===== src/rtl/usb_pkg.sv =====
// Shared USB protocol definitions: packet framing constants, PID codes,
// field bit positions, transaction kind codes and the device FSM states.
package usb_pkg;

  // Packet framing
  localparam int PKT_W = 99;
  localparam logic [7:0] SYNC = 8'h01;

  // PID values
  localparam logic [7:0] PID_OUT   = 8'hE1;
  localparam logic [7:0] PID_IN    = 8'h69;
  localparam logic [7:0] PID_DATA0 = 8'hC3;
  localparam logic [7:0] PID_ACK   = 8'hD2;
  localparam logic [7:0] PID_NAK   = 8'h5A;

  // Field bit positions inside a packet
  localparam int SYNC_HI = 98;
  localparam int SYNC_LO = 91;
  localparam int PID_HI  = 90;
  localparam int PID_LO  = 83;
  localparam int ADDR_HI = 82;
  localparam int ADDR_LO = 76;
  localparam int ENDP_HI = 75;
  localparam int ENDP_LO = 72;
  localparam int PAY_HI  = 82;
  localparam int PAY_LO  = 19;
  localparam int PAD_HI  = 18;

  // Transaction kind codes decoded from a token PID
  localparam logic [1:0] TRANS_NONE = 2'd0;
  localparam logic [1:0] TRANS_OUT  = 2'd1;
  localparam logic [1:0] TRANS_IN   = 2'd2;

  typedef enum logic [2:0] {
    ST_IDLE      = 3'd0,
    ST_WAIT_DATA = 3'd1,
    ST_SEND_DATA = 3'd2,
    ST_WAIT_HS   = 3'd3,
    ST_SEND_HS   = 3'd4
  } dev_state_t;

  // Classify a PID as an OUT token, an IN token, or anything else.
  function automatic logic [1:0] token_kind(input logic [7:0] pid);
    logic [1:0] kind;
    case (pid)
      PID_OUT: kind = TRANS_OUT;
      PID_IN:  kind = TRANS_IN;
      default: kind = TRANS_NONE;
    endcase
    return kind;
  endfunction

  // Build a handshake packet: SYNC, PID and all lower bits zero.
  function automatic logic [PKT_W-1:0] make_hs_pkt(input logic [7:0] pid);
    return {SYNC, pid, 83'd0};
  endfunction

  // Build a DATA0 packet carrying a 64-bit payload.
  function automatic logic [PKT_W-1:0] make_data_pkt(input logic [63:0] payload);
    return {SYNC, PID_DATA0, payload, 19'd0};
  endfunction

endpackage


===== src/rtl/dev_protocol_if.sv =====
// Bus bundle between the device protocol responder (master side) and its
// surroundings: packet decoder/encoder and the endpoint buffers.
interface dev_protocol_if;
  import usb_pkg::*;

  logic [PKT_W-1:0] pkt_from_dec;
  logic             pkt_from_dec_avail;
  logic             pkt_from_dec_corrupt;
  logic [PKT_W-1:0] pkt_to_enc;
  logic             pkt_to_enc_avail;
  logic             pkt_sent;
  logic [3:0]       ep_endp;
  logic             ep_wr_ready;
  logic             ep_wr_en;
  logic [63:0]      ep_wr_data;
  logic             ep_rd_valid;
  logic [63:0]      ep_rd_data;
  logic             ep_rd_ack;
  logic             xact_done;
  logic             xact_ok;

  // Responder view
  modport master (
    input  pkt_from_dec, pkt_from_dec_avail, pkt_from_dec_corrupt, pkt_sent,
           ep_wr_ready, ep_rd_valid, ep_rd_data,
    output pkt_to_enc, pkt_to_enc_avail, ep_endp, ep_wr_en, ep_wr_data,
           ep_rd_ack, xact_done, xact_ok
  );

  // Environment view (codec and endpoint buffers)
  modport slave (
    output pkt_from_dec, pkt_from_dec_avail, pkt_from_dec_corrupt, pkt_sent,
           ep_wr_ready, ep_rd_valid, ep_rd_data,
    input  pkt_to_enc, pkt_to_enc_avail, ep_endp, ep_wr_en, ep_wr_data,
           ep_rd_ack, xact_done, xact_ok
  );

endinterface


===== src/rtl/dev_timeout.sv =====
// Wait-state timeout counter: cleared while not waiting, counts each
// waiting cycle and flags when the count reaches TIMEOUT_LEN.
module dev_timeout #(
  parameter logic [7:0] TIMEOUT_LEN = 8'd255
) (
  input  logic clk,
  input  logic rst_b,
  input  logic i_en,
  input  logic i_clr,
  output logic o_fire
);

  logic [7:0] r_count;

  // Count waiting cycles, holding at the limit until cleared.
  always_ff @(posedge clk) begin
    if (!rst_b) begin
      r_count <= 8'd0;
    end else if (i_clr) begin
      r_count <= 8'd0;
    end else if (i_en && (r_count != TIMEOUT_LEN)) begin
      r_count <= r_count + 8'd1;
    end else begin
      r_count <= r_count;
    end
  end

  assign o_fire = i_en && !i_clr && (r_count == TIMEOUT_LEN);

endmodule


===== src/rtl/dev_protocol.sv =====
// Device-side USB transaction responder: answers OUT tokens with ACK/NAK
// after the DATA0 stage and IN tokens with DATA0/NAK, then tracks the
// host handshake. All outputs are registered.
module dev_protocol
  import usb_pkg::*;
#(
  parameter logic [6:0] DEV_ADDR    = 7'd5,
  parameter logic [7:0] TIMEOUT_LEN = 8'd255
) (
  input logic            clk,
  input logic            rst_b,
  dev_protocol_if.master bus
);

  dev_state_t       r_state;
  logic [PKT_W-1:0] r_pkt_to_enc;
  logic             r_pkt_to_enc_avail;
  logic [3:0]       r_ep_endp;
  logic             r_ep_wr_en;
  logic [63:0]      r_ep_wr_data;
  logic             r_ep_rd_ack;
  logic             r_xact_done;
  logic             r_xact_ok;
  logic             r_hs_ack;   // handshake being sent is an ACK

  logic [7:0]  w_pid;
  logic [6:0]  w_addr;
  logic [3:0]  w_endp;
  logic [63:0] w_payload;
  logic [1:0]  w_kind;
  logic        w_pkt_good;
  logic        w_wait;
  logic        w_tmo_clr;
  logic        w_tmo_fire;
  logic        w_unused_bits;

  assign w_pid      = bus.pkt_from_dec[PID_HI:PID_LO];
  assign w_addr     = bus.pkt_from_dec[ADDR_HI:ADDR_LO];
  assign w_endp     = bus.pkt_from_dec[ENDP_HI:ENDP_LO];
  assign w_payload  = bus.pkt_from_dec[PAY_HI:PAY_LO];
  assign w_kind     = token_kind(w_pid);
  assign w_pkt_good = bus.pkt_from_dec_avail && !bus.pkt_from_dec_corrupt;
  assign w_wait     = (r_state == ST_WAIT_DATA) || (r_state == ST_WAIT_HS);
  assign w_tmo_clr  = !w_wait;

  // SYNC and the data padding are not interpreted by the responder.
  assign w_unused_bits = ^{bus.pkt_from_dec[SYNC_HI:SYNC_LO],
                           bus.pkt_from_dec[PAD_HI:0]};

  dev_timeout #(
    .TIMEOUT_LEN(TIMEOUT_LEN)
  ) u_timeout (
    .clk    (clk),
    .rst_b  (rst_b),
    .i_en   (w_wait),
    .i_clr  (w_tmo_clr),
    .o_fire (w_tmo_fire)
  );

  // Transaction FSM with registered packet, strobes and completion status.
  always_ff @(posedge clk) begin
    if (!rst_b) begin
      r_state            <= ST_IDLE;
      r_pkt_to_enc       <= '0;
      r_pkt_to_enc_avail <= 1'b0;
      r_ep_endp          <= 4'd0;
      r_ep_wr_en         <= 1'b0;
      r_ep_wr_data       <= 64'd0;
      r_ep_rd_ack        <= 1'b0;
      r_xact_done        <= 1'b0;
      r_xact_ok          <= 1'b0;
      r_hs_ack           <= 1'b0;
    end else begin
      // Strobes last exactly one cycle.
      r_ep_wr_en  <= 1'b0;
      r_ep_rd_ack <= 1'b0;
      r_xact_done <= 1'b0;
      r_xact_ok   <= 1'b0;

      case (r_state)
        ST_IDLE: begin
          if (w_pkt_good && (w_addr == DEV_ADDR)) begin
            case (w_kind)
              TRANS_OUT: begin
                r_ep_endp <= w_endp;
                r_state   <= ST_WAIT_DATA;
              end
              TRANS_IN: begin
                r_ep_endp          <= w_endp;
                r_pkt_to_enc_avail <= 1'b1;
                if (bus.ep_rd_valid) begin
                  r_pkt_to_enc <= make_data_pkt(bus.ep_rd_data);
                  r_state      <= ST_SEND_DATA;
                end else begin
                  r_pkt_to_enc <= make_hs_pkt(PID_NAK);
                  r_hs_ack     <= 1'b0;
                  r_state      <= ST_SEND_HS;
                end
              end
              default: begin
                r_state <= ST_IDLE;
              end
            endcase
          end
        end

        ST_WAIT_DATA: begin
          // An arriving packet takes precedence over a same-cycle timeout.
          if (bus.pkt_from_dec_avail) begin
            if (bus.pkt_from_dec_corrupt || (w_pid != PID_DATA0)) begin
              r_xact_done <= 1'b1;
              r_state     <= ST_IDLE;
            end else if (bus.ep_wr_ready) begin
              r_ep_wr_en         <= 1'b1;
              r_ep_wr_data       <= w_payload;
              r_pkt_to_enc       <= make_hs_pkt(PID_ACK);
              r_pkt_to_enc_avail <= 1'b1;
              r_hs_ack           <= 1'b1;
              r_state            <= ST_SEND_HS;
            end else begin
              r_pkt_to_enc       <= make_hs_pkt(PID_NAK);
              r_pkt_to_enc_avail <= 1'b1;
              r_hs_ack           <= 1'b0;
              r_state            <= ST_SEND_HS;
            end
          end else if (w_tmo_fire) begin
            r_xact_done <= 1'b1;
            r_state     <= ST_IDLE;
          end
        end

        ST_SEND_DATA: begin
          if (bus.pkt_sent) begin
            r_pkt_to_enc_avail <= 1'b0;
            r_state            <= ST_WAIT_HS;
          end
        end

        ST_WAIT_HS: begin
          if (bus.pkt_from_dec_avail) begin
            r_xact_done <= 1'b1;
            r_state     <= ST_IDLE;
            if (w_pkt_good && (w_pid == PID_ACK)) begin
              r_ep_rd_ack <= 1'b1;
              r_xact_ok   <= 1'b1;
            end
          end else if (w_tmo_fire) begin
            r_xact_done <= 1'b1;
            r_state     <= ST_IDLE;
          end
        end

        ST_SEND_HS: begin
          if (bus.pkt_sent) begin
            r_pkt_to_enc_avail <= 1'b0;
            r_xact_done        <= 1'b1;
            r_xact_ok          <= r_hs_ack;
            r_state            <= ST_IDLE;
          end
        end

        default: begin
          r_pkt_to_enc_avail <= 1'b0;
          r_state            <= ST_IDLE;
        end
      endcase
    end
  end

  assign bus.pkt_to_enc       = r_pkt_to_enc;
  assign bus.pkt_to_enc_avail = r_pkt_to_enc_avail;
  assign bus.ep_endp          = r_ep_endp;
  assign bus.ep_wr_en         = r_ep_wr_en;
  assign bus.ep_wr_data       = r_ep_wr_data;
  assign bus.ep_rd_ack        = r_ep_rd_ack;
  assign bus.xact_done        = r_xact_done;
  assign bus.xact_ok          = r_xact_ok;

endmodule

===== src/flat_wrapper.sv =====
// flat-port wrapper written by rule: the top's interface ports become plain ports
module dev_protocol_flat import usb_pkg::*;
#(
  parameter logic [6:0] DEV_ADDR    = 7'd5,
  parameter logic [7:0] TIMEOUT_LEN = 8'd255
)
  (clk, rst_b, bus_pkt_from_dec, bus_pkt_from_dec_avail, bus_pkt_from_dec_corrupt, bus_pkt_sent, bus_ep_wr_ready, bus_ep_rd_valid, bus_ep_rd_data, bus_pkt_to_enc, bus_pkt_to_enc_avail, bus_ep_endp, bus_ep_wr_en, bus_ep_wr_data, bus_ep_rd_ack, bus_xact_done, bus_xact_ok);
  dev_protocol_if bus_i ();
  input logic clk;
  input logic rst_b;
  input wire logic [$bits(bus_i.pkt_from_dec)-1:0] bus_pkt_from_dec;
  input wire logic [$bits(bus_i.pkt_from_dec_avail)-1:0] bus_pkt_from_dec_avail;
  input wire logic [$bits(bus_i.pkt_from_dec_corrupt)-1:0] bus_pkt_from_dec_corrupt;
  input wire logic [$bits(bus_i.pkt_sent)-1:0] bus_pkt_sent;
  input wire logic [$bits(bus_i.ep_wr_ready)-1:0] bus_ep_wr_ready;
  input wire logic [$bits(bus_i.ep_rd_valid)-1:0] bus_ep_rd_valid;
  input wire logic [$bits(bus_i.ep_rd_data)-1:0] bus_ep_rd_data;
  output wire logic [$bits(bus_i.pkt_to_enc)-1:0] bus_pkt_to_enc;
  output wire logic [$bits(bus_i.pkt_to_enc_avail)-1:0] bus_pkt_to_enc_avail;
  output wire logic [$bits(bus_i.ep_endp)-1:0] bus_ep_endp;
  output wire logic [$bits(bus_i.ep_wr_en)-1:0] bus_ep_wr_en;
  output wire logic [$bits(bus_i.ep_wr_data)-1:0] bus_ep_wr_data;
  output wire logic [$bits(bus_i.ep_rd_ack)-1:0] bus_ep_rd_ack;
  output wire logic [$bits(bus_i.xact_done)-1:0] bus_xact_done;
  output wire logic [$bits(bus_i.xact_ok)-1:0] bus_xact_ok;
  assign bus_i.pkt_from_dec = bus_pkt_from_dec;
  assign bus_i.pkt_from_dec_avail = bus_pkt_from_dec_avail;
  assign bus_i.pkt_from_dec_corrupt = bus_pkt_from_dec_corrupt;
  assign bus_i.pkt_sent = bus_pkt_sent;
  assign bus_i.ep_wr_ready = bus_ep_wr_ready;
  assign bus_i.ep_rd_valid = bus_ep_rd_valid;
  assign bus_i.ep_rd_data = bus_ep_rd_data;
  assign bus_pkt_to_enc = bus_i.pkt_to_enc;
  assign bus_pkt_to_enc_avail = bus_i.pkt_to_enc_avail;
  assign bus_ep_endp = bus_i.ep_endp;
  assign bus_ep_wr_en = bus_i.ep_wr_en;
  assign bus_ep_wr_data = bus_i.ep_wr_data;
  assign bus_ep_rd_ack = bus_i.ep_rd_ack;
  assign bus_xact_done = bus_i.xact_done;
  assign bus_xact_ok = bus_i.xact_ok;
  dev_protocol #(.DEV_ADDR(DEV_ADDR), .TIMEOUT_LEN(TIMEOUT_LEN)) u_core (.clk(clk), .rst_b(rst_b), .bus(bus_i));
endmodule

===== config.mk =====
export PLATFORM = ihp-sg13g2
export DESIGN_NAME = dev_protocol_flat
export DESIGN_NICKNAME = d
export VERILOG_FILES = /design/src/rtl/usb_pkg.sv /design/src/rtl/dev_protocol_if.sv /design/src/rtl/dev_timeout.sv /design/src/rtl/dev_protocol.sv /design/src/flat_wrapper.sv
export SDC_FILE = /design/constraint.sdc
export NUM_CORES = 1
export LEC_CHECK = 0
export BUFFER_PORTS_ARGS = -buffer_cell sg13g2_buf_1
export CORE_MARGIN = 22
export CORE_UTILIZATION = 49
export DETAILED_ROUTE_END_ITERATION = 16
export HOLD_SLACK_MARGIN = 0.06
export PLACE_DENSITY = 0.82
export SLEW_MARGIN = 10
export SYNTH_ARGS = -nofsm -noshare
export SYNTH_HDL_FRONTEND = slang
export SYNTH_SLANG_ARGS = --single-unit
export TNS_END_PERCENT = 30

===== constraint.sdc =====
create_clock -name clk -period 1.4 [get_ports clk]
set_input_delay 0 -clock clk [delete_from_list [all_inputs] [get_ports clk]]
set_output_delay 0 -clock clk [all_outputs]
set_load 0.01 [all_outputs]

===== ihp-sg13g2_excerpts/config.mk =====
# From ihp-sg13g2/config.mk (excerpt)
# The design's config.mk overrides what is set with ?=.
export DONT_USE_CELLS += \
sg13g2_lgcp_1 \
sg13g2_sighold \
sg13g2_slgcp_1 \
sg13g2_dfrbp_2
export IO_PLACER_V ?= Metal2
export IO_PLACER_H ?= Metal3
export MIN_ROUTING_LAYER    ?= Metal2
export MAX_ROUTING_LAYER    ?= Metal5

===== ihp-sg13g2_excerpts/tech.lef =====
# From ihp-sg13g2/lef/sg13g2_tech.lef (excerpt)
LAYER Metal2
  TYPE ROUTING ;
  DIRECTION VERTICAL ;
  PITCH 0.48 ;
  WIDTH 0.20 ;
END Metal2
LAYER Metal3
  TYPE ROUTING ;
  DIRECTION HORIZONTAL ;
  PITCH 0.42 ;
  WIDTH 0.20 ;
END Metal3
LAYER Metal4
  TYPE ROUTING ;
  DIRECTION VERTICAL ;
  PITCH 0.48 ;
  WIDTH 0.20 ;
END Metal4
LAYER Metal5
  TYPE ROUTING ;
  DIRECTION HORIZONTAL ;
  PITCH 0.42 ;
  WIDTH 0.20 ;
END Metal5
# From ihp-sg13g2/lef/sg13g2_stdcell.lef (excerpt)
SITE CoreSite
  CLASS CORE ;
  SIZE 0.48 BY 3.78 ;
END CoreSite

===== ihp-sg13g2_excerpts/setRC.tcl =====
# From ihp-sg13g2/setRC.tcl (excerpt)
# Resistance in kohm and capacitance in pF, per um of wire. Final timing uses extracted values instead.
set_layer_rc -layer Metal2 -resistance 2.53519E-03 -capacitance 1.69121E-04
set_layer_rc -layer Metal3 -resistance 1.54329E-03 -capacitance 1.82832E-04
set_layer_rc -layer Metal4 -resistance 6.31424E-04 -capacitance 1.66454E-04
set_layer_rc -layer Metal5 -resistance 6.84051E-04 -capacitance 8.57431E-05
set_wire_rc -signal -resistance 2.07259E-03 -capacitance 1.73072E-04
set_wire_rc -clock -resistance 2.48603E-03 -capacitance 1.44812E-04

===== ihp-sg13g2_excerpts/cells.lib =====
/* Parts of the Liberty data used for synthesis and timing (excerpt, values as in the source). It
   holds, for a selection of cell families, the type with the most total area after synthesis (run
   1). Some cells of the worst setup path after layout (run 1) are included. Delay tables are given
   for some arcs of that path, cut to the rows and columns near its slews and loads. Further tables
   are examples, with their first few index points only. Other cells, attributes and tables are
   omitted. */
/* ihp-sg13g2/lib/sg13g2_stdcell_typ_1p20V_25C.lib */
library (sg13g2_stdcell_typ_1p20V_25C) {
  delay_model : table_lookup;
  capacitive_load_unit (1,pf);
  leakage_power_unit : "1pW";
  time_unit : "1ns";
  voltage_unit : "1V";
  nom_temperature : 25;
  nom_voltage : 1.2;
  operating_conditions (sg13g2_stdcell_typ_1p20V_25C) {
    process : 1;
    temperature : 25;
    voltage : 1.2;
  }
  power_lut_template (POWER_7x7ds1) {
    variable_1 : input_transition_time;
    variable_2 : total_output_net_capacitance;
  }
  lu_table_template (TIMING_DELAY_7x7ds1) {
    variable_1 : input_net_transition;
    variable_2 : total_output_net_capacitance;
  }
  power_lut_template (passive_POWER_7x1ds1) {
    variable_1 : input_transition_time;
  }
  cell (sg13g2_a21oi_1) {
    area : 9.072;
    cell_leakage_power : 114.477;
    pin (Y) {
      direction : "output";
      function : "!((A1*A2)+B1)";
      internal_power () {
        related_pin : "B1";
        rise_power (POWER_7x7ds1) {
          index_1 ("0.0186, 0.0966, 0.174");
          index_2 ("0.001, 0.0234");
          values ( \
            "0.00220478, 0.00264468", \
            "0.00214634, 0.00240001", \
            "0.00229774, 0.00232475" \
          );
        }
      }
    }
    pin (A1) {
      direction : "input";
      capacitance : 0.00301392;
    }
    pin (A2) {
      direction : "input";
      capacitance : 0.00304949;
    }
    pin (B1) {
      direction : "input";
      capacitance : 0.00287829;
    }
  }
  cell (sg13g2_a21oi_2) {
    area : 14.5152;
    pin (Y) {
      direction : "output";
      function : "!((A1*A2)+B1)";
      timing () {
        related_pin : "A1";
        timing_sense : negative_unate;
        timing_type : combinational;
        cell_rise (TIMING_DELAY_7x7ds1) {
          index_1 ("0.0966, 0.174");
          index_2 ("0.001, 0.0468");
          values ( \
            "0.0672979, 0.210893", \
            "0.0802396, 0.238021" \
          );
        }
      }
    }
    pin (A1) {
      direction : "input";
      capacitance : 0.00581304;
    }
    pin (A2) {
      direction : "input";
      capacitance : 0.00608028;
    }
    pin (B1) {
      direction : "input";
      capacitance : 0.00564011;
    }
  }
  cell (sg13g2_buf_1) {
    area : 7.2576;
    cell_leakage_power : 110.317;
    pin (X) {
      direction : "output";
      function : "A";
    }
    pin (A) {
      direction : "input";
      capacitance : 0.00226339;
    }
  }
  cell (sg13g2_dfrbpq_1) {
    area : 48.9888;
    cell_leakage_power : 510.516;
    pin (Q) {
      direction : "output";
      function : "IQ";
    }
    pin (CLK) {
      direction : "input";
      capacitance : 0.00276968;
      internal_power () {
        rise_power (passive_POWER_7x1ds1) {
          index_1 ("0.0186, 0.0966");
          values ( \
            "0.0110468, 0.0106605" \
          );
        }
      }
    }
    pin (D) {
      direction : "input";
      capacitance : 0.00141962;
    }
    pin (RESET_B) {
      direction : "input";
      capacitance : 0.00508666;
    }
    ff (IQ,IQN) {
      clear : "RESET_B'";
      clocked_on : "CLK";
      next_state : "D";
    }
  }
  cell (sg13g2_dlygate4sd3_1) {
    area : 16.3296;
    pin (X) {
      direction : "output";
      function : "A";
      timing () {
        related_pin : "A";
        timing_sense : positive_unate;
        timing_type : combinational;
        cell_fall (TIMING_DELAY_7x7ds1) {
          index_1 ("0.0186, 0.0966, 0.174");
          index_2 ("0.001, 0.0234");
          values ( \
            "0.35893, 0.437052", \
            "0.402075, 0.480173", \
            "0.438218, 0.516379" \
          );
        }
      }
    }
    pin (A) {
      direction : "input";
      capacitance : 0.00150175;
    }
  }
  cell (sg13g2_nand2b_1) {
    area : 9.072;
    pin (Y) {
      direction : "output";
      function : "!(!A_N*B)";
      timing () {
        related_pin : "A_N";
        timing_sense : positive_unate;
        timing_type : combinational;
        cell_fall (TIMING_DELAY_7x7ds1) {
          index_1 ("0.0186, 0.0966, 0.174");
          index_2 ("0.0234, 0.039");
          values ( \
            "0.158686, 0.222765", \
            "0.191487, 0.25572", \
            "0.211766, 0.276001" \
          );
        }
      }
    }
    pin (A_N) {
      direction : "input";
      capacitance : 0.00224218;
    }
    pin (B) {
      direction : "input";
      capacitance : 0.00302537;
    }
  }
  cell (sg13g2_nand3_1) {
    area : 9.072;
    cell_leakage_power : 87.1848;
    pin (Y) {
      direction : "output";
      function : "!(A*B*C)";
    }
    pin (A) {
      direction : "input";
      capacitance : 0.00287977;
    }
    pin (B) {
      direction : "input";
      capacitance : 0.00300949;
    }
    pin (C) {
      direction : "input";
      capacitance : 0.00297917;
    }
  }
  cell (sg13g2_nor2_1) {
    area : 7.2576;
    cell_leakage_power : 82.9235;
    pin (Y) {
      direction : "output";
      function : "!(A+B)";
    }
    pin (A) {
      direction : "input";
      capacitance : 0.00304068;
    }
    pin (B) {
      direction : "input";
      capacitance : 0.00291906;
    }
  }
  cell (sg13g2_nor3_2) {
    area : 16.3296;
    pin (Y) {
      direction : "output";
      function : "!(A+B+C)";
      timing () {
        related_pin : "C";
        timing_sense : negative_unate;
        timing_type : combinational;
        cell_rise (TIMING_DELAY_7x7ds1) {
          index_1 ("0.0186, 0.0966");
          index_2 ("0.001, 0.0468");
          values ( \
            "0.0462979, 0.253526", \
            "0.0695274, 0.282839" \
          );
        }
      }
    }
    pin (A) {
      direction : "input";
      capacitance : 0.00575969;
    }
    pin (B) {
      direction : "input";
      capacitance : 0.0057518;
    }
    pin (C) {
      direction : "input";
      capacitance : 0.00557185;
    }
  }
  cell (sg13g2_or4_1) {
    area : 14.5152;
    pin (X) {
      direction : "output";
      function : "(A+B+C+D)";
      timing () {
        related_pin : "C";
        timing_sense : positive_unate;
        timing_type : combinational;
        cell_fall (TIMING_DELAY_7x7ds1) {
          index_1 ("0.0966, 0.174, 0.3294, 0.6408");
          index_2 ("0.001, 0.0234, 0.039");
          values ( \
            "0.191865, 0.279143, 0.320768", \
            "0.213231, 0.301363, 0.343039", \
            "0.247228, 0.338341, 0.380683", \
            "0.297217, 0.393971, 0.437515" \
          );
        }
      }
    }
    pin (A) {
      direction : "input";
      capacitance : 0.00258785;
    }
    pin (B) {
      direction : "input";
      capacitance : 0.00249715;
    }
    pin (C) {
      direction : "input";
      capacitance : 0.00246439;
    }
    pin (D) {
      direction : "input";
      capacitance : 0.00238229;
    }
  }
}

=== Word level (Yosys, flattened, before mapping) ===
Index checks and enable logic that the tools add are counted.

* Register bits after elaboration: 184
* Input bits: 170
* Word-level logic and storage cells: 100

* $add $sub $neg: 1
* Eq/ne operators: 21
* Multiplexer cells: 41
* Bitwise gates (word level): 5
* Reductions and logical operators: 21

{| class="wikitable"
|+ Operator list
! operator !! count
|-
| $mux 99 || 4
|-
| $pmux 99 s2 || 1
|-
| $mux 91 || 2
|-
| $eq 8x8->1 const B || 3
|-
| $mux 3 || 8
|-
| $mux 1 || 19
|-
| $ne 8x8->1 const B || 2
|-
| $pmux 3 s5 || 1
|-
| $ne 2x2->1 const B || 6
|-
| $reduce_and 6->1 || 2
|-
| $add 8x1->8 const B || 1
|-
| $eq 8x7->1 const B || 1
|-
| $eq 7x3->1 const B || 1
|-
| $eq 3x2->1 const B || 2
|-
| $pmux 3 s2 || 1
|-
| $reduce_and 3->1 || 2
|-
| $logic_and 1x1->1 || 5
|-
| $not 1->1 || 5
|-
| $reduce_and 5->1 || 1
|-
| $ne 2x1->1 const B || 2
|-
| $pmux 1 s2 || 2
|-
| $pmux 1 s4 || 1
|-
| $pmux 2 s2 || 1
|-
| $reduce_and 2->1 || 2
|-
| other kinds (12) || 14
|}

=== Logic depth before layout (Yosys ltp) ===
Gate-level depths: netlist (run 1).

* Depth after elaboration: 6
* Mapped depth: 10
* Depth with buffers taken out: 5

=== Modules after synthesis ===
A second synthesis (run 1) with hierarchy kept.

* Cell total of the unflattened synthesis: 770
* Area, all modules: 14,179.5 sq um

{| class="wikitable"
|+ By module, submodules not included
! module !! instances !! cells an instance !! area an instance (sq um) !! sequential area each (sq um)
|-
| dev_protocol || 1 || 721 || 13,372.1 || 7,152.4
|-
| dev_timeout || 1 || 49 || 807.4 || 391.9
|}

=== Worst setup path before layout (run 1) ===
OpenSTA, ideal clock, no wires.

* Kind: register to register
* Start: register u_core.r_state[0]
* End: register u_core.r_pkt_to_enc[63], in the netlist u_core.bus.pkt_to_enc[63]
* Library setup time: 0.126 ns
* Arrival: 1.111 ns
* Required time: 1.274 ns
* Path slack: 0.163 ns
* Stages on the path, launching flop included: 10
* Path buffers: 4
* Path through: dfrbpq_1 -> buf_4 -> or2_1 -> or4_1 -> or3_1 -> buf_1 -> buf_4 -> buf_2 -> nand3_1 -> a21oi_1

* Cells in the longest elaborated chain, start to end: 3

{| class="wikitable"
|+ Ends and longest elaborated chain
! item !! line !! source
|-
| start, declared || dev_protocol.sv:15 || <nowiki>dev_state_t r_state;</nowiki>
|-
| start signal, assigned || dev_protocol.sv:63 || <nowiki>r_state <= ST_IDLE;</nowiki>
|-
| start signal, assigned || dev_protocol.sv:86 || <nowiki>r_state <= ST_WAIT_DATA;</nowiki>
|-
| start signal, assigned || dev_protocol.sv:93 || <nowiki>r_state <= ST_SEND_DATA;</nowiki>
|-
| $eq 3x1->1 / $logic_not 3->1 (equally long branches) || dev_protocol.sv:80 || <nowiki>case (r_state)</nowiki>
|-
| $ne 2x2->1 (no line), or another cell as far along || n/a ||
|-
| $reduce_and 5->1 (no line) || n/a ||
|-
| end signal, assigned || dev_protocol.sv:92 || <nowiki>r_pkt_to_enc <= make_data_pkt(bus.ep_rd_data);</nowiki>
|-
| end signal, assigned || dev_protocol.sv:95 || <nowiki>r_pkt_to_enc <= make_hs_pkt(PID_NAK);</nowiki>
|-
| end signal, assigned || dev_protocol.sv:116 || <nowiki>r_pkt_to_enc <= make_hs_pkt(PID_ACK);</nowiki>
|-
| end, declared || dev_protocol.sv:16 || <nowiki>logic [PKT_W-1:0] r_pkt_to_enc;</nowiki>
|}

Parallel ways exist; a longest one is shown, timed or not.
A chain may end at the register's enable or synchronous reset.

=== Worst setup path after layout (run 1) ===
* Start: input port bus_pkt_from_dec[87]
* End: register u_core.r_pkt_to_enc[31], in the netlist u_core.bus.pkt_to_enc[31]

* Cells in the longest elaborated chain, start to end: 5

{| class="wikitable"
|+ Ends and longest elaborated chain
! item !! line !! source
|-
| start, declared || flat_wrapper.sv:11 || <nowiki>input wire logic [$bits(bus_i.pkt_from_dec)-1:0] bus_pkt_from_dec;</nowiki>
|-
| $eq 8x7->1 / $eq 8x8->1 (equally long branches) || usb_pkg.sv:45 || <nowiki>case (pid)</nowiki>
|-
| $pmux 2 s2 || usb_pkg.sv:45 ||
|-
| $eq 2x2->1 || dev_protocol.sv:83 || <nowiki>case (w_kind)</nowiki>
|-
| $ne 2x2->1 (no line) || n/a ||
|-
| $reduce_and 5->1 (no line) (*) || n/a ||
|}

Mark *: on every way between the ends. The rest lies on a longest branch, timed or not.

=== The excerpt's cells in the synthesized netlist (run 1) ===
{| class="wikitable"
|+ Cells by type
! cell type !! count !! area (sq um)
|-
| dfrbpq_1 || 154 || 7,544.3
|-
| a21oi_1 || 138 || 1,251.9
|-
| nand3_1 || 132 || 1,197.5
|-
| nand2b_1 || 72 || 653.2
|-
| buf_1 || 71 || 515.3
|-
| nor2_1 || 18 || 130.6
|-
| or4_1 || 3 || 43.5
|-
| nor3_2 || 2 || 32.7
|-
| other types (23) || 192 || 1,803.5
|-
| total || 782 || 13,172.5
|}

=== Worst setup path after layout (run 1), arc by arc ===
With extracted wires. A load is pins plus wire; the timer also models wire resistance, so a delay can differ from the table's value at that load.

* Kind: input to register
* Arrival at the input port: 0.0000 ns

{| class="wikitable"
|+ Arcs
! cell type !! pins !! transitions !! wire delay to the input (ns) !! input slew (ns) !! fanout !! load capacitance (pF) !! arc delay (ns)
|-
| dlygate4sd3_1 || A -> X || fall -> fall || 0.0001 || 0.0003 || 1 || 0.0064 || 0.3674
|-
| buf_1 || A -> X || fall -> fall || 0.0001 || 0.0461 || 2 || 0.0153 || 0.0997
|-
| nand2b_1 || A_N -> Y || fall -> fall || 0.0004 || 0.0562 || 6 || 0.0314 || 0.2070
|-
| or4_1 || C -> X || fall -> fall || 0.0005 || 0.1876 || 3 || 0.0149 || 0.2711
|-
| nor3_2 || C -> Y || fall -> rise || 0.0002 || 0.0820 || 1 || 0.0119 || 0.1156
|-
| buf_8 || A -> X || rise -> rise || 0.0001 || 0.1201 || 5 || 0.0608 || 0.1242
|-
| buf_8 || A -> X || rise -> rise || 0.0025 || 0.0458 || 8 || 0.0398 || 0.0841
|-
| buf_2 || A -> X || rise -> rise || 0.0004 || 0.0330 || 4 || 0.0204 || 0.0927
|-
| nand3_1 || C -> Y || rise -> fall || 0.0002 || 0.0516 || 1 || 0.0115 || 0.1326
|-
| a21oi_2 || A1 -> Y || fall -> rise || 0.0002 || 0.1186 || 1 || 0.0116 || 0.1051
|}

* Arrival: 1.6044 ns
* Required time: 1.6379 ns
* Path slack: 0.0336 ns

==> results_dict.tcl, run 1 <==
set metrics [dict create \
    clock.fmax_mhz 732 \
    synth.cell_area_sq_mm 0.0132 \
    crit_slowest_cell "dlygate4sd3_1" \
    path_class "primary input to flop" \
    violations "max-fanout violations" \
    worstMarginPinSlew_ns 0.292 \
    slew_violations 0 \
    mostFrequentLayoutCells "354 x buf_1, 154 x dfrbpq_1, 154 x tiehi" \
    top_usage_layer "Metal2" \
    rr_endpoint "u_core.bus.pkt_to_enc[31]" \
    path_depth 10 \
    fin_crit_ns 1.37 \
    start_util_pct 49.5 \
    holdCritPathClass "primary input to flop" \
    final_common_cell "buf_1" \
    drv_cap 0 \
    cp_max_fo 8 \
    grt_remaining_overflow 0 \
    worstSetupStartpoint "bus_pkt_from_dec[87]" \
    drc_errors 0 \
    nets 1635 \
    arrival_ns 1.60 \
    viasPerCell 5.79 \
    synth-seq-cells 154 \
    drive_gt1_share_pct 7.69 \
    die_area_sq_mm 0.0432 \
    cts_tree "done" \
    period_share_pct 97.6 \
    wl_per_cell_um 30.2 \
    chipHeight_um 208 \
    h-tree-depth 5 \
    cp_top_family "buffers and inverters" \
    dpl-instance-area_sq_mm 0.0170 \
    place_congestion 0.558 \
    cts-buffers-inserted 49 \
    clock_sinks 154 \
    drv_fanout 1 \
    grt_util_all_layers_pct 13.4 \
    seqCellArea_sq_mm 0.00754 \
    antenna_cells 0 \
    dr.pass1.iters 4 \
    drt_iter0_markers 807 \
    fillers 994 \
    crit_required_ns 1.64 \
    worstSetupEndpoint "u_core.bus.pkt_to_enc[31]" \
    routed_wl_um 44400 \
    status "finished, violations left" \
    post-place-ws_ns -0.0889 \
    use_metal3_pct 16.9 \
    io_pins 342 \
    vias 8511 \
    clock_skew_ns 0.0113 \
    synth_area_leaders "dfrbpq_1 57%, a21oi_1 9.5%, nand3_1 9.1%, nand2b_1 5.0%, nand2_1 4.2%" \
    grt_pass1_vias 8344 \
    ant_nets 0 \
    slew-limit-headroom_pct 88.4 \
    path_cells "dlygate4sd3_1 -> buf_1 -> nand2b_1 -> or4_1 -> nor3_2 -> buf_8 -> buf_8 -> buf_2 -> nand3_1 -> a21oi_2" \
    endpoint_kind "flop" \
    synthCells 782 \
    clk_pin_slew_ns 0.03 \
    r2r_cells 8 \
    multi_input_area_sq_mm 0.00477 \
    clk_latency_ns 0.37 \
    metal4_usage_pct 2.33 \
    crit_top_cell "buf_8" \
    cp_num_buf_inv 5 \
    cp-start-kind "primary input" \
    r2r-start "u_core.r_state[1]" \
    slowest_delay_ns 0.37 \
    fp.dieW_um 208 \
    num_tap_cells 0 \
    power.density_mw_per_mm2 550 \
    clockBufferDepth 3 \
    ys_warn_count 1 \
    yosysTopAreaCell "dfrbpq_1" \
    area_delta_synth_final_pct 58.9 \
    grt_first_pass_wirelength_um 64300 \
    layout_setup_ws_ns 0.0336 \
    grt_max_degree 17 \
    coreArea_sq_mm 0.0266 \
    synth_top_area_share_pct 57.3 \
    dp_hpwl_um 28200 \
    metal2_usage_pct 36.9 \
    reg2reg_slack_ns 0.04 \
    antenna_found_initial 0 \
    clk_root_buffer_cell "buf_8" \
    ir_worst_vdd_v 0.0137 \
    setup_violations 0 \
    final_area_sq_mm 0.0209 \
    rows 43 \
    syn_area_per_cell_sq_um 16.8 \
    hold_viol_final 0 \
    synth_cell_types 31 \
    io_buffers 286 \
    yosysSeqAreaShare_pct 57.3 \
    leakage_nw 535 \
]
area by class of cell:
| class | instances | share of cell area [%] |
|---|---|---|
| tie cells | 182 | 6.31 |
| multi-input cells | 518 | 22.8 |
| repair buffers | 551 | 27.3 |
| flip-flops and latches | 154 | 36.0 |
| inverters | 9 | 0.234 |
| clock buffers | 49 | 7.19 |
| clock inverters | 6 | 0.156 |
worst min-delay path: stages:
cell and delay [ns]:
buf_1 0.05, nand2b_1 0.07, buf_1 0.10, o21ai_1 0.08, nand3_1 0.06, nor3_1 0.04
registers in the layout, summed over array words and instances, names as in the netlist:
register	count
u_core.bus.pkt_to_enc	69
u_core.bus.ep_wr_data	64
u_core.u_timeout.r_count	8
u_core.bus.ep_endp	4
u_core.r_state	3
u_core.bus.ep_rd_ack	1
u_core.bus.ep_wr_en	1
u_core.bus.pkt_to_enc_avail	1
u_core.bus.xact_done	1
u_core.bus.xact_ok	1
u_core.r_hs_ack	1
logic make-up (layout without fill, tap and decap cells):
family                 after synthesis  after routing  synth area share [%]
flip-flops                         154            154                  57.3
buffers and inverters              108            615                  6.63
AND/OR/NAND/NOR                    354            354                  23.9
XOR/XNOR                             5              5                 0.551
other                                2            182                 0.110
AO/OA/AOI/OAI                      154            154                  10.9
multiplexers                         5              5                 0.689
stage by stage:
step	power [mW]	cells	hold slack, ns	utilization [%]	setup TNS (ns)
floorplan	6.16	962	0.106	-	0
global placement	6.30	1267	0.166	63.9	0
detailed placement	6.30	1268	0.169	64.0	-0.843
CTS	11.4	1465	0.113	78.5	0
global route	11.8	1469	0.114	78.7	-0.0304
finish	11.5	1469	0.0736	78.7	0
cell usage after synthesis (all sizes together):
master	instances
a21oi	138
a221oi	6
a22oi	1
and2	10
and3	3
and4	1
buf	99
dfrbpq	154
inv	9
mux2	5
nand2	76
nand2b	72
nand3	132
nand3b	8
nand4	5
nor2	18
nor2b	6
nor3	9
nor4	5
o21ai	9
or2	3
or3	3
or4	3
tiehi	1
tielo	1
xnor2	2
xor2	3
report_power, final:
| part | switching (mW) | internal, mW |
|---|---|---|
| combinational | 0.272 | 0.315 |
| clock | 1.56 | 3.40 |
| sequential | 0.00146 | 5.96 |
timing repair:
action	4_1_cts	5_1_grt
hold endpoints to repair	141	0
setup buffers	0	5
setup endpoints to repair	15	50
gates resized for setup	2	11
cloned	0	0
pin swaps	0	7
hold buffers	142	0
routing by layer:
metal   vias up  wire length (um)
Metal1     3959                 -
Metal2     4014             23900
Metal4        0              4390
Metal5        -                 0
Metal3      538             16100
how the worst min path moves through the flow:
stage | from | end | slack, ns | cells past startpoint
after floorplan | bus_pkt_from_dec[19] | u_core.bus.ep_wr_data[0] | 0.11 | 2
after global placement | bus_pkt_from_dec[60] | u_core.bus.ep_wr_data[41] | 0.17 | 3
after detailed placement | bus_ep_rd_data[17] | u_core.bus.pkt_to_enc[36] | 0.17 | 3
after CTS | bus_pkt_from_dec[83] | u_core.bus.pkt_to_enc_avail | 0.11 | 5
after global routing | bus_pkt_from_dec_corrupt | u_core.r_state[0] | 0.11 | 6
final | bus_pkt_from_dec_corrupt | u_core.r_state[0] | 0.07 | 6
Note: power is estimated with default switching activity, not from simulation.
==> run 2: changes to the inputs <==
--- a/config.mk
+++ b/config.mk
@@ -5,12 +5,12 @@
 export SDC_FILE = /design/constraint.sdc
 export NUM_CORES = 1
 export LEC_CHECK = 0
-export BUFFER_PORTS_ARGS = -buffer_cell sg13g2_buf_1
+export BUFFER_PORTS_ARGS = -buffer_cell sg13g2_buf_2
 export CORE_MARGIN = 22
-export CORE_UTILIZATION = 49
+export CORE_UTILIZATION = 24
+export CTS_BUF_LIST = sg13g2_buf_4 sg13g2_buf_8 sg13g2_buf_16
 export DETAILED_ROUTE_END_ITERATION = 16
 export HOLD_SLACK_MARGIN = 0.06
-export PLACE_DENSITY = 0.82
 export SLEW_MARGIN = 10
 export SYNTH_ARGS = -nofsm -noshare
 export SYNTH_HDL_FRONTEND = slang
==> results_dict.tcl, run 2 (synthesis results as in run 1) <==
set metrics [dict create \
    cp_max_fo 8 \
    largest_reg_flops 69 \
    start_util_pct 24.4 \
    cts_tree "done" \
    fp.dieW_um 278 \
    cts-buffers-inserted 49 \
    route.metal3.wl_um 15500 \
    slew-limit-headroom_pct 90.8 \
    violations "max-fanout violations" \
    h-tree-depth 5 \
    drv_fanout 1 \
    grt_util_all_layers_pct 6.66 \
    clockBufferDepth 3 \
    post-place-ws_ns -0.262 \
    die_area_sq_mm 0.0774 \
    clock_sinks 154 \
    clock_skew_ns 0.00589 \
    layout_setup_ws_ns 0.0474 \
    total_power_mw 11.5 \
    coreArea_sq_mm 0.0539 \
    metal4WireLength_um 1300 \
    hold_viol_final 0 \
    arrival_ns 1.59 \
    drv_cap 0 \
    setup_tns_ns 0 \
    clk_latency_ns 0.37 \
    worstMarginPinSlew_ns 0.232 \
    grt_max_degree 17 \
    clock.fmax_mhz 739 \
    drt_iter0_markers 390 \
    dp_cells 1272 \
    metal4_usage_pct 0.229 \
    fin_util_pct 39.6 \
    period_share_pct 96.6 \
    status "finished, violations left" \
    clk_pin_slew_ns 0.03 \
    top_usage_layer "Metal2" \
    setup_violations 0 \
    antenna_cells 0 \
    crit_required_ns 1.64 \
    fin_crit_ns 1.35 \
    leakage_nw 2190 \
    grt_remaining_overflow 0 \
    routed_wl_um 40200 \
    use_metal3_pct 9.18 \
    ir_worst_vdd_v 0.00644 \
    holdCritPathClass "primary input to flop" \
    dr.pass1.iters 4 \
    nets 1638 \
    mostFrequentLayoutCells "312 x buf_2, 154 x tiehi, 153 x dfrbpq_1" \
    place_congestion 0.560 \
    antenna_found_initial 0 \
    vias 7671 \
    area_delta_synth_final_pct 62.0 \
    wl_per_cell_um 27.3 \
    final_area_sq_mm 0.0213 \
    io_buffers 286 \
    hold_slack_ns 0.0884 \
    cp-start-kind "flop" \
    dpl-instance-area_sq_mm 0.0174 \
    endpoint_kind "flop" \
    viasPerCell 5.21 \
    grt_first_pass_wirelength_um 58500 \
    fin_cells 1472 \
    clk_root_buffer_cell "buf_8" \
    ant_nets 0 \
    rsz0062_at_grt "true" \
    slew_violations 0 \
    num_tap_cells 0 \
    io_pins 342 \
    wl_metal2_um 23300 \
    metal2_usage_pct 18.2 \
    drive_gt1_share_pct 26.1 \
    grt_pass1_vias 7768 \
    rows 61 \
    path_class "flop to flop" \
    final_common_cell "buf_2" \
    dp_hpwl_um 30600 \
    chipHeight_um 278 \
    drc_errors 0 \
    power.density_mw_per_mm2 540 \
]
-- run 2: changes by cell type in the layout (fill, tap and decap cells not counted), sizes merged --
cell / previous run / this run
dlygate4sd3: 141 / 142
buf: 459 / 461
-- run 2: final timing paths --
| check | cells past startpoint | to | from | slack, ns |
|---|---|---|---|---|
| setup / recovery | 8 | u_core.bus.pkt_to_enc[61] | u_core.r_state[1] | 0.05 |
| hold / removal | 6 | u_core.bus.pkt_to_enc[37] | bus_pkt_from_dec[86] | 0.09 |
| setup reg to reg | 8 | u_core.bus.pkt_to_enc[61] | u_core.r_state[1] | 0.05 |
| hold reg to reg | 2 | u_core.bus.ep_wr_data[16] | u_core.bus.ep_wr_data[16] | 0.30 |
-- run 2: report_power, final --
part | internal [mW] | switching [mW] | total [mW]
clock network | 3.40 | 1.56 | 4.96
logic | 0.355 | 0.246 | 0.601
registers | 5.96 | 0.00154 | 5.96
total | 9.72 | 1.81 | 11.5
-- run 2: layer usage --
layer / vias to the layer above / share of wire [%]
Metal2: 3509 / 58
Metal3: 192 / 39
Metal1: 3970 / -
Metal5: - / 0
Metal4: 0 / 3.2
-- run 2: what timing repair did --
| action | in CTS | in global routing |
|---|---|---|
| hold buffers | 142 | 0 |
| resized for setup | 3 | 16 |
| endpoints found under the setup margin | 15 | 104 |
| endpoints found under the hold margin | 144 | 0 |
| pin swaps | 1 | 8 |
| setup buffers | 1 | 3 |
-- run 2: layout make-up --
class	instances	area, sq um
Timing Repair Buffer	554	6110
Tie cell	182	1320
Multi-Input combinational cell	518	4780
Sequential cell	154	7550
Inverter	9	49.0
Clock buffer	49	1500
Clock inverter	6	32.7
Fill cell	3331	32600
-- run 2: worst max-delay path, cell delays in order (launching register included) --
cell      delay (ns)
dfrbpq_2        0.19
or2_1           0.14
or4_1           0.21
nor3_2          0.18
buf_8           0.14
buf_8           0.09
buf_1           0.08
nand3_1         0.09
a21oi_1         0.09
==> run 3: changes to the inputs <==
--- a/config.mk
+++ b/config.mk
@@ -11,6 +11,7 @@
 export CTS_BUF_LIST = sg13g2_buf_4 sg13g2_buf_8 sg13g2_buf_16
 export DETAILED_ROUTE_END_ITERATION = 16
 export HOLD_SLACK_MARGIN = 0.06
+export SETUP_SLACK_MARGIN = 0.3
 export SLEW_MARGIN = 10
 export SYNTH_ARGS = -nofsm -noshare
 export SYNTH_HDL_FRONTEND = slang
==> results_dict.tcl, run 3 (synthesis results as in run 1) <==
set metrics [dict create \
    rsz0062_at_grt "true" \
    rows 61 \
    fin_crit_ns 1.32 \
    slew_violations 0 \
    route.metal3.wl_um 19400 \
    hold_slack_ns 0.0237 \
    drc_errors 0 \
    ir_worst_vdd_v 0.00956 \
    period_share_pct 94.0 \
    hold_viol_final 0 \
    arrival_ns 1.56 \
    post-place-ws_ns -0.180 \
    clk_pin_slew_ns 0.03 \
    final_common_cell "buf_2" \
    path_class "primary input to flop" \
    clock.fmax_mhz 760 \
    fin_util_pct 41.7 \
    grt_util_all_layers_pct 6.92 \
    drt_iter0_markers 361 \
    clk_latency_ns 0.38 \
    largest_reg_flops 69 \
    crit_required_ns 1.65 \
    coreArea_sq_mm 0.0539 \
    layout_setup_ws_ns 0.0837 \
    drv_fanout 1 \
    die_area_sq_mm 0.0774 \
    cp-start-kind "primary input" \
    grt_first_pass_wirelength_um 60600 \
    routed_wl_um 42400 \
    slew-limit-headroom_pct 89.4 \
    grt_remaining_overflow 0 \
    fp.dieW_um 278 \
    worstMarginPinSlew_ns 0.265 \
    vias 7785 \
    dp_cells 1275 \
    num_tap_cells 0 \
    clock_sinks 154 \
    power.density_mw_per_mm2 513 \
    violations "max-fanout violations" \
    h-tree-depth 5 \
    antenna_cells 0 \
    dr.pass1.iters 4 \
    mostFrequentLayoutCells "303 x buf_2, 154 x tiehi, 151 x dfrbpq_1" \
    dp_hpwl_um 30700 \
    area_delta_synth_final_pct 70.8 \
    grt_pass1_vias 8108 \
    drv_cap 0 \
    io_pins 342 \
    metal4WireLength_um 1100 \
    wl_metal2_um 22000 \
    clk_root_buffer_cell "buf_8" \
    viasPerCell 5.21 \
    endpoint_kind "flop" \
    setup_violations 0 \
    chipHeight_um 278 \
    place_congestion 0.596 \
    multi_input_area_sq_mm 0.00485 \
    holdCritPathClass "primary input to flop" \
    cts_tree "done" \
    ant_nets 0 \
    start_util_pct 24.4 \
    cp_max_fo 8 \
    io_buffers 286 \
    status "finished, violations left" \
    fillers 3205 \
    grt_max_degree 17 \
    clockBufferDepth 3 \
    antenna_found_initial 0 \
    drive_gt1_share_pct 29.0 \
    seqCellArea_sq_mm 0.00755 \
    wl_per_cell_um 28.4 \
    leakage_nw 2160 \
    clock_skew_ns 0.00735 \
    nets 1660 \
    fin_cells 1494 \
    cts-buffers-inserted 49 \
]
## run 3: changes by cell type in the layout (fill, tap and decap cells not counted), moves of 2 or more
cell and change:
nand2_1 -12, dfrbpq_2 +2, dlygate4sd3_1 -4, buf_2 -9, buf_1 -3, buf_16 +17
a21oi_1 -8, a21oi_2 +8, buf_4 +2, nand2_2 +12, buf_8 +19, dfrbpq_1 -2
## run 3: per-layer routing
metal	share of wire [%]	track usage, %
Metal4	2.6	0.179
Metal2	52	16.7
Metal3	46	11.4
Metal5	0	0
## run 3: worst paths after layout
check | start | to | slack, ns | cells after the start
setup / recovery | bus_pkt_from_dec[77] | u_core.bus.pkt_to_enc[38] | 0.08 | 12
hold / removal | bus_pkt_from_dec_corrupt | u_core.r_state[0] | 0.02 | 5
setup reg to reg | u_core.r_state[1] | u_core.bus.pkt_to_enc[38] | 0.11 | 9
hold reg to reg | u_core.bus.ep_wr_data[31] | u_core.bus.ep_wr_data[31] | 0.30 | 2
## run 3: layout make-up
type	instances	share of cell area, %
clock buffer	49	6.69
tie	182	5.87
inverter	9	0.218
timing repair buffer	576	31.9
sequential	154	33.6
clock inverter	6	0.145
multi-input combinational	518	21.6
## run 3: stage by stage
| stage | instance area [sq um] | setup TNS [ns] | power [mW] |
|---|---|---|---|
| floorplan | 14500 | 0 | 6.17 |
| global placement | 17500 | -0.314 | 6.34 |
| detailed placement | 17500 | -3.49 | 6.35 |
| CTS | 22000 | 0 | 11.6 |
| global route | 22500 | 0 | 11.9 |
| finish | 22500 | 0 | 11.5 |
## run 3: power breakdown
| part | internal [mW] | switching [mW] | total [mW] |
|---|---|---|---|
| Clock | 3.40 | 1.56 | 4.96 |
| Sequential | 5.96 | 0.00169 | 5.96 |
| Combinational | 0.350 | 0.255 | 0.606 |
## run 3: timing repair
item                                   in CTS  in global routing
cloned                                      0                  0
pin swaps                                  48                 42
hold buffers                              134                  7
setup endpoints to repair                 140                145
resized for setup                          81                 51
endpoints found under the hold margin     144                  6
setup buffers                              11                 15
## run 3: worst max-delay path, cell delays in order
cell           delay, ns
buf_2               0.06
dlygate4sd3_1       0.40
nand3b_1            0.13
buf_4               0.11
or3_1               0.20
or3_1               0.24
buf_8               0.11
buf_8               0.07
buf_16              0.07
buf_16              0.07
nand3_1             0.04
a21oi_1             0.06
